`src/rtl/dma_ch_scheduler_if.sv`:
```
// Channel-engine side of the DMA port scheduler: requests, quanta, aborts, beat strobe and grant outputs.
interface dma_ch_scheduler_if #(
  parameter int NUM_CH        = 2,
  parameter int QUANTUM_WIDTH = 4,
  parameter int ID_WIDTH      = $clog2(NUM_CH)
);
  logic                                  aenable;
  logic [NUM_CH-1:0]                     i_req;
  logic [NUM_CH-1:0][QUANTUM_WIDTH-1:0]  i_quantum;
  logic [NUM_CH-1:0]                     i_abort;
  logic                                  i_beat_done;
  logic [NUM_CH-1:0]                     o_grant;
  logic                                  o_grant_valid;
  logic [ID_WIDTH-1:0]                   o_grant_id;
  logic [QUANTUM_WIDTH-1:0]              o_beats_left;
  logic                                  o_abort_done;

  modport master (
    output aenable, i_req, i_quantum, i_abort, i_beat_done,
    input  o_grant, o_grant_valid, o_grant_id, o_beats_left, o_abort_done
  );

  modport slave (
    input  aenable, i_req, i_quantum, i_abort, i_beat_done,
    output o_grant, o_grant_valid, o_grant_id, o_beats_left, o_abort_done
  );
endinterface

```
`src/rtl/dma_ch_scheduler.sv`:
```
// Time-slice owner of the shared AXI-lite port: registered one-hot grant, 1-cycle request/handover latency.
// DMA_SCHED_RR_EN selects round-robin arbitration; otherwise the highest eligible index wins.
module dma_ch_scheduler #(
  parameter int NUM_CH        = 2,
  parameter int QUANTUM_WIDTH = 4,
  parameter int ID_WIDTH      = $clog2(NUM_CH)
) (
  input  logic              aclk,
  input  logic              areset,
  dma_ch_scheduler_if.slave bus
);

  typedef enum logic [1:0] {IDLE, GRANT, ABORTING} state_e;

  state_e                   state_q, state_d;
  logic [NUM_CH-1:0]        grant_q, grant_d;
  logic [ID_WIDTH-1:0]      owner_q, owner_d;
  logic [QUANTUM_WIDTH-1:0] cnt_q, cnt_d;
  logic                     abort_done_q, abort_done_d;

  logic [NUM_CH-1:0]        elig;
  logic                     any_abort;
  logic                     any_elig;
  logic                     release_c;
  logic [ID_WIDTH-1:0]      win_id;

  always_comb begin
    elig = '0;
    for (int i = 0; i < NUM_CH; i++) begin
      elig[i] = bus.i_req[i] && (bus.i_quantum[i] != '0) && !bus.i_abort[i];
    end
  end

  assign any_abort = |bus.i_abort;
  assign any_elig  = |elig;

`ifdef DMA_SCHED_RR_EN
  logic [ID_WIDTH-1:0] ptr_q, ptr_d, start_id;
  int                  best_dist;
  int                  dist;

  function automatic logic [ID_WIDTH-1:0] next_id(input logic [ID_WIDTH-1:0] id);
    return (int'(id) == NUM_CH - 1) ? '0 : id + 1'b1;
  endfunction

  // On a release the search must already start past the outgoing owner, so the
  // owner is only chosen again when nobody else is eligible.
  always_comb begin
    win_id    = '0;
    best_dist = NUM_CH;
    dist      = 0;
    start_id  = (state_q == GRANT) ? next_id(owner_q) : ptr_q;
    for (int i = 0; i < NUM_CH; i++) begin
      dist = (i + NUM_CH - int'(start_id)) % NUM_CH;
      if (elig[i] && (dist < best_dist)) begin
        best_dist = dist;
        win_id    = ID_WIDTH'(i);
      end
    end
  end

  always_comb begin
    ptr_d = ptr_q;
    if (release_c) ptr_d = next_id(owner_q);
  end

  always_ff @(posedge aclk) begin
    if (areset) ptr_q <= '0;
    else        ptr_q <= ptr_d;
  end
`else
  always_comb begin
    win_id = '0;
    for (int i = 0; i < NUM_CH; i++) begin
      if (elig[i]) win_id = ID_WIDTH'(i);
    end
  end
`endif

  always_comb begin
    state_d      = state_q;
    grant_d      = grant_q;
    owner_d      = owner_q;
    cnt_d        = cnt_q;
    abort_done_d = 1'b0;
    release_c    = 1'b0;
    case (state_q)
      IDLE: begin
        if (any_abort) begin
          state_d = ABORTING;
        end else if (bus.aenable && any_elig) begin
          state_d = GRANT;
          grant_d = NUM_CH'(1) << win_id;
          owner_d = win_id;
          cnt_d   = bus.i_quantum[win_id];
        end
      end
      GRANT: begin
        if (any_abort) begin
          state_d = ABORTING;
          grant_d = '0;
          cnt_d   = '0;
        end else begin
          release_c = (bus.i_beat_done && (cnt_q == QUANTUM_WIDTH'(1))) || !bus.i_req[owner_q];
          if (release_c) begin
            if (bus.aenable && any_elig) begin
              grant_d = NUM_CH'(1) << win_id;
              owner_d = win_id;
              cnt_d   = bus.i_quantum[win_id];
            end else begin
              state_d = IDLE;
              grant_d = '0;
              cnt_d   = '0;
            end
          end else if (bus.i_beat_done) begin
            cnt_d = cnt_q - 1'b1;
          end
        end
      end
      ABORTING: begin
        if (!any_abort) begin
          state_d      = IDLE;
          abort_done_d = 1'b1;
        end
      end
      default: state_d = IDLE;
    endcase
  end

  always_ff @(posedge aclk) begin
    if (areset) begin
      state_q      <= IDLE;
      grant_q      <= '0;
      owner_q      <= '0;
      cnt_q        <= '0;
      abort_done_q <= 1'b0;
    end else begin
      state_q      <= state_d;
      grant_q      <= grant_d;
      owner_q      <= owner_d;
      cnt_q        <= cnt_d;
      abort_done_q <= abort_done_d;
    end
  end

  assign bus.o_grant       = grant_q;
  assign bus.o_grant_valid = |grant_q;
  assign bus.o_grant_id    = owner_q;
  assign bus.o_beats_left  = cnt_q;
  assign bus.o_abort_done  = abort_done_q;

endmodule
```
`src/flat_wrapper.sv`:
```
// flat-port wrapper written by rule: the top's interface ports become plain ports
module dma_ch_scheduler_flat 
#(
  parameter int NUM_CH        = 2,
  parameter int QUANTUM_WIDTH = 4,
  parameter int ID_WIDTH      = $clog2(NUM_CH)
)
  (aclk, areset, bus_aenable, bus_i_req, bus_i_quantum, bus_i_abort, bus_i_beat_done, bus_o_grant, bus_o_grant_valid, bus_o_grant_id, bus_o_beats_left, bus_o_abort_done);
  dma_ch_scheduler_if #(.NUM_CH(NUM_CH), .QUANTUM_WIDTH(QUANTUM_WIDTH), .ID_WIDTH(ID_WIDTH)) bus_i ();
  input  logic aclk;
  input  logic areset;
  input wire logic [$bits(bus_i.aenable)-1:0] bus_aenable;
  input wire logic [$bits(bus_i.i_req)-1:0] bus_i_req;
  input wire logic [$bits(bus_i.i_quantum)-1:0] bus_i_quantum;
  input wire logic [$bits(bus_i.i_abort)-1:0] bus_i_abort;
  input wire logic [$bits(bus_i.i_beat_done)-1:0] bus_i_beat_done;
  output wire logic [$bits(bus_i.o_grant)-1:0] bus_o_grant;
  output wire logic [$bits(bus_i.o_grant_valid)-1:0] bus_o_grant_valid;
  output wire logic [$bits(bus_i.o_grant_id)-1:0] bus_o_grant_id;
  output wire logic [$bits(bus_i.o_beats_left)-1:0] bus_o_beats_left;
  output wire logic [$bits(bus_i.o_abort_done)-1:0] bus_o_abort_done;
  assign bus_i.aenable = bus_aenable;
  assign bus_i.i_req = bus_i_req;
  assign bus_i.i_quantum = bus_i_quantum;
  assign bus_i.i_abort = bus_i_abort;
  assign bus_i.i_beat_done = bus_i_beat_done;
  assign bus_o_grant = bus_i.o_grant;
  assign bus_o_grant_valid = bus_i.o_grant_valid;
  assign bus_o_grant_id = bus_i.o_grant_id;
  assign bus_o_beats_left = bus_i.o_beats_left;
  assign bus_o_abort_done = bus_i.o_abort_done;
  dma_ch_scheduler #(.NUM_CH(NUM_CH), .QUANTUM_WIDTH(QUANTUM_WIDTH), .ID_WIDTH(ID_WIDTH)) u_core (.aclk(aclk), .areset(areset), .bus(bus_i));
endmodule
```
`config.mk`:
```
export PLATFORM = asap7
export DESIGN_NAME = dma_ch_scheduler_flat
export DESIGN_NICKNAME = d
export VERILOG_FILES = /design/src/rtl/dma_ch_scheduler_if.sv /design/src/rtl/dma_ch_scheduler.sv /design/src/flat_wrapper.sv
export SDC_FILE = /design/constraint.sdc
export NUM_CORES = 1
export LEC_CHECK = 0
export ABC_CLOCK_PERIOD_IN_PS = 510
export BUFFER_PORTS_ARGS = -buffer_cell BUFx2_ASAP7_75t_R
export CORE_MARGIN = 1
export CORE_UTILIZATION = 51
export CORNER = WC
export DETAILED_ROUTE_END_ITERATION = 8
export GPL_TIMING_DRIVEN = 1
export MAX_ROUTING_LAYER = M5
export PLACE_DENSITY = 0.86
export SLEW_MARGIN = 10
export SYNTH_ARGS = -nofsm -noshare
export SYNTH_HDL_FRONTEND = slang
export SYNTH_SLANG_ARGS = --single-unit
```
`constraint.sdc`:
```
# times in ps, capacitances in fF
create_clock -name aclk -period 510 [get_ports aclk]
set_input_delay 76.5 -clock aclk [delete_from_list [all_inputs] [get_ports aclk]]
set_output_delay 76.5 -clock aclk [all_outputs]
set_load 5 [all_outputs]
```
==> results of run 1 <==
[where the power goes]
part / internal (mW) / total, mW / switching, mW
clock network: 0.00746 / 0.0139 / 0.00640
registers: 0.0188 / 0.0192 / 0.000369
logic: 0.00405 / 0.00883 / 0.00466
[worst register-to-register path, stage delays in order, from the launching register on]
cell and delay, ps:
DFFHQNx1 112, AND3x1 54, XNOR2x2 54, OR4x1 57, OA211x2 55, AO32x1 46
[through the flow]
step	utilization (%)	power (mW)	instance area, um^2	hold slack (ps)	instances
floorplan	-	0.0259	10.6	67.8	84
global placement	65.1	0.0284	12.8	95.5	134
detailed placement	65.1	0.0286	12.8	96.1	134
CTS	66.8	0.0420	13.1	32.1	138
global route	66.8	0.0435	13.1	27.6	138
finish	66.8	0.0419	13.1	32.0	138
[synth_stat cells (2+ instances only)]
cell      instances
AOI21x1           3
OR4x1             6
OA21x2            2
AO31x2            2
OR3x1             2
INVx1            12
NAND3x1           3
NOR2x1            2
NAND2x1           3
AND2x2            3
NOR3x1            2
DFFHQNx1         10
OR5x1             2
BUFx3             4
AO32x1            8
OA211x2           5
BUFx2             2
[area by class of cell]
cell class                      count  area [um^2]
Clock buffer                        4        0.335
Fill cell                         129         6.50
Inverter                           14        0.656
Multi-Input combinational cell     53         6.43
Sequential cell                    10         2.92
Tap cell                           32        0.933
Timing Repair Buffer               25         1.82
[kinds of logic (layout without fill, tap and decap cells)]
kind of cell	count (synthesis)	count (layout)	synth area share [%]
buf+inv	21	43	12.0
simple gates	28	28	30.4
compound gates	23	23	27.1
flops	10	10	27.5
xor+xnor	2	2	3.16
[worst paths after layout]
kind | from | end | slack, ps
max | u_core.bus.o_beats_left[0]$_SDFFE_PP0P_ | u_core.bus.o_beats_left[3]$_SDFFE_PP0P_ | 132
min | areset | u_core.bus.o_grant[0]$_SDFFE_PP0P_ | 32
max reg2reg | u_core.bus.o_beats_left[0]$_SDFFE_PP0P_ | u_core.bus.o_beats_left[3]$_SDFFE_PP0P_ | 132
min reg2reg | u_core.state_q[0]$_SDFFE_PP0P_ | u_core.bus.o_abort_done$_SDFF_PP0_ | 97
[metal layers]
layer | share of wire (%) | global-route usage [%] | wire length (um)
M2 | 35 | 13.5 | 78
M3 | 49 | 14.9 | 111
M4 | 12 | 3.37 | 26
M5 | 4.0 | 2.54 | 9
M6 | 0 | - | 0
M7 | 0 | - | 0
[sequential cells by signal, indices dropped and copies added, names as in the netlist]
name,flops
u_core.bus.o_abort_done,1
u_core.bus.o_grant,2
u_core.bus.o_grant_id,1
u_core.bus.o_beats_left,4
u_core.state_q,2
==> out/metrics.yaml, run 1 <==
cts:
  cts.sinks: 10
  cts_made_buffers: 3
  postCtsSetupRepairBufs: 0
  cts_hold_buf: 0
  cts_resized: 0
  clock_latency_ps: 59
  htreeDepth: 1
  tritoncts: "done"
  max-clock-path-buffers: 2
  clk_pin_slew_ps: 31
  cts-root-buf: "BUFx2"
global_route:
  grt_pass1_vias: 839
  grt_max_degree: 13
  grt_overflow: 0
  track_usage_pct: 9.18
  grt_first_pass_wirelength_um: 379
sta:
  setup_viol: 0
  slew_headroom_pct: 65.1
  finalCritPeriodShare_pct: 74.1
  fmaxAchievable_mhz: 2640
  fin_skew_ps: 4.00
  rsz0062_at_grt: "false"
  fin_tns_setup_ps: 0
  worst_slack_ps: 132
  tightest_slew_ps: 112
  finalHoldViolations: 0
  fin_crit_ps: 378
  slew_viol_final: 0
setup_path:
  crit_arrival_ps: 436
  end_kind: "flip-flop"
  worstPathCellList: "AND3x1 > XNOR2x2 > OR4x1 > OA211x2 > AO32x1"
  setup.worst_path.start_class: "flip-flop"
  worstSetupPathType: "flip-flop to flip-flop"
  cp_top_family: "flip-flops"
  critPathMaxStageDelay_ps: 112
  slowest_stage: "DFFHQNx1"
  critical_path_buf_inv_count: 0
  cp_num_cells: 5
  path_max_fanout: 5
  required_ps: 568
  rr_worst_depth: 5
die:
  dieWidth_um: 6.56
  die_y_um: 6.56
  die_area_um2: 43.1
  ios: 25
  rows: 16
  core_um2: 19.6
  initial_core_util_pct: 54.2
placed_design:
  port_buffers: 24
  pre_cts_ws_ps: 110
  gp_congestion: 0.521
  hpwlAfterDp_um: 191
power:
  ir_worst_vdd_v: 0.00147
  power_leakage_nw: 156
  power_density_nw_per_um2: 3200
synth:
  yosys_warnings: 1
  synthesis.area_um2: 10.6
  syn_nets: 100
  yosysTopAreaCellShare_pct: 27.5
  ys_top_cells_by_area: "DFFHQNx1 (27%), AO32x1 (8.8%), OR4x1 (5.8%), OA211x2 (5.5%), INVx1 (4.9%)"
  synth-async-reset-ratio_pct: 0
  synth-seq-area-share_pct: 27.5
  yosys.area.top_type: "DFFHQNx1"
  ys_seq_elements: 10
  avgSynthCellArea_um2: 0.126
  synth_flop_cell: "DFFHQNx1"
  ys_types: 30
  syn_inst: 84
drt:
  dr.pass1.iters: 3
  wirelength_um: 226
  drtAntennaViolNets: 0
  wl_per_cell_um: 1.64
  vias: 873
  viasPerCell: 6.33
  drc: 0
  drt_iter0_drc: 20
run_status:
  status: "finished, final reports clean"
cells_and_area:
  final_common_cell: "BUFx2"
  area_growth_pct: 23.4
  drive_above_1_share_pct: 46.2
  antenna_cells: 0
  layout_common_cells: "BUFx2 (28), INVx1 (12), DFFHQNx1 (10)"
  fin_nets: 123
hold_path:
  holdPathStages: 2
  min_path_type: "input port to flip-flop"
job:
  drv_cap: 0
No activity file was read; power rests on OpenSTA's default activity.
==> run 2: changes to the inputs <==
- ABC_CLOCK_PERIOD_IN_PS: 510 -> 380
- clock period: 510 -> 380 ps (I/O delays scaled with it)
==> out/metrics.yaml, run 2 (synthesized netlist as in run 1, its figures left out) <==
run_status:
  status: "finished, final reports clean"
cells_and_area:
  final_common_cell: "BUFx2"
  antenna_cells: 0
  fin_nets: 126
  largest_reg_flops: 4
  drive_above_1_share_pct: 47.7
  area_growth_pct: 25.4
  final_area_um2: 13.3
  fillers: 121
  layout_common_cells: "BUFx2 (31), INVx1 (12), DFFHQNx1 (10)"
sta:
  finalHoldViolations: 0
  rsz0062_at_grt: "false"
  worst_slack_ps: 12.2
  fin_skew_ps: 3.53
  fmaxAchievable_mhz: 2720
  setup_viol: 0
  tightest_slew_ps: 99.6
  slew_headroom_pct: 68.9
  fin_tns_setup_ps: 0
  slew_viol_final: 0
  fin_crit_ps: 368
  finalCritPeriodShare_pct: 96.8
drt:
  highest_layer: "M5"
  dr_wl_m4_um: 20
  vias: 902
  viasPerCell: 6.40
  dr.pass1.iters: 3
  drtAntennaViolNets: 0
  drt_iter0_drc: 25
  wl_m2_um: 91
  dr_wl_m3_um: 102
  wl_per_cell_um: 1.59
  wirelength_um: 224
  drc: 0
cts:
  tritoncts: "done"
  cts_made_buffers: 3
  cts.sinks: 10
  postCtsSetupRepairBufs: 0
  cts_resized: 0
  max-clock-path-buffers: 2
  cts_hold_buf: 0
  cts-root-buf: "BUFx2"
  htreeDepth: 1
  clk_pin_slew_ps: 31
  clock_latency_ps: 58
placed_design:
  gp_congestion: 0.534
  port_buffers: 24
  hpwlAfterDp_um: 184
  placed_cell_area_um2: 13.0
  pre_cts_ws_ps: -0.440
die:
  die_y_um: 6.56
  core_um2: 19.6
  initial_core_util_pct: 54.2
  rows: 16
  die_area_um2: 43.1
  dieWidth_um: 6.56
  ios: 25
setup_path:
  worstPathCellList: "AND3x1 > XNOR2x2 > OR4x1 > OA211x2 > AO32x1"
  crit_arrival_ps: 426
  end_kind: "flip-flop"
  critPathMaxStageDelay_ps: 108
  slowest_stage: "DFFHQNx1"
  worstSetupPathType: "flip-flop to flip-flop"
  required_ps: 438
  ff2ff_setup_slack_ps: 12
  path_max_fanout: 5
  setup.worst_path.start_class: "flip-flop"
power:
  ir_worst_vdd_v: 0.00188
  pwr-share-comb_pct: 21.4
  p_switching_mw: 0.0153
  power_leakage_nw: 159
  p_int_mw: 0.0409
  switching_share_pct: 27.2
  pwr-share-clk_pct: 33.0
  power_frac_seq_pct: 45.6
  p_total_mw: 0.0564
  power_density_nw_per_um2: 4230
job:
  drv_cap: 0
global_route:
  grt_max_degree: 13
  track_usage_pct: 9.02
  grt_overflow: 0
  grt_pass1_vias: 854
  grt_first_pass_wirelength_um: 380
hold_path:
  min_path_type: "input port to flip-flop"
-- run 2: power groups by stage --
| stage | registers [mW] | clock network (mW) | logic (mW) |
|---|---|---|---|
| finish | 0.0257 | 0.0186 | 0.0121 |
| global route | 0.0257 | 0.0199 | 0.0127 |
| CTS | 0.0257 | 0.0189 | 0.0120 |
| global placement | 0.0266 | 0 | 0.0119 |
| floorplan | 0.0265 | 0 | 0.00817 |
| detailed placement | 0.0266 | 0 | 0.0120 |
-- run 2: critical path: cells and delay by family (launching register included) --
family | cells | cell delay [ps]
XOR/XNOR | 1 | 54
AO/OA/AOI/OAI | 2 | 103
AND/OR/NAND/NOR | 2 | 102
flip-flops | 1 | 108
-- run 2: cell type report --
type | instances | area, um^2 | area share (%)
inverter | 14 | 0.656 | 4.93
timing repair buffer | 28 | 2.04 | 15.3
clock buffer | 4 | 0.335 | 2.52
sequential | 10 | 2.92 | 21.9
multi-input combinational | 53 | 6.43 | 48.3
tap | 32 | 0.933 | 7.01
-- run 2: routing by layer --
metal  vias up  global-route usage, %
M6           0                      -
M1         362                      -
M5           0                   3.14
M4          11                   1.98
M2         475                   15.4
M3          54                   13.3
M7           -                      -
-- run 2: final timing paths --
check | from | end | cells after the start
worst max-delay path | u_core.bus.o_beats_left[1]$_SDFFE_PP0P_ | u_core.bus.o_beats_left[3]$_SDFFE_PP0P_ | 5
worst min-delay path | areset | u_core.bus.o_grant[0]$_SDFFE_PP0P_ | 2
worst max register to register | u_core.bus.o_beats_left[1]$_SDFFE_PP0P_ | u_core.bus.o_beats_left[3]$_SDFFE_PP0P_ | 5
worst min register to register | u_core.state_q[0]$_SDFFE_PP0P_ | u_core.bus.o_abort_done$_SDFF_PP0_ | 1
-- run 2: stage by stage --
step           utilization [%]  hold WS [ps]  cells
4_1_cts                   67.9          11.9    141
5_1_grt                   67.9          10.8    141
6_report                  67.9          13.4    141
3_5_place_dp              66.2          80.6    137
3_3_place_gp              66.2          81.1    137
2_1_floorplan                -          48.3     84
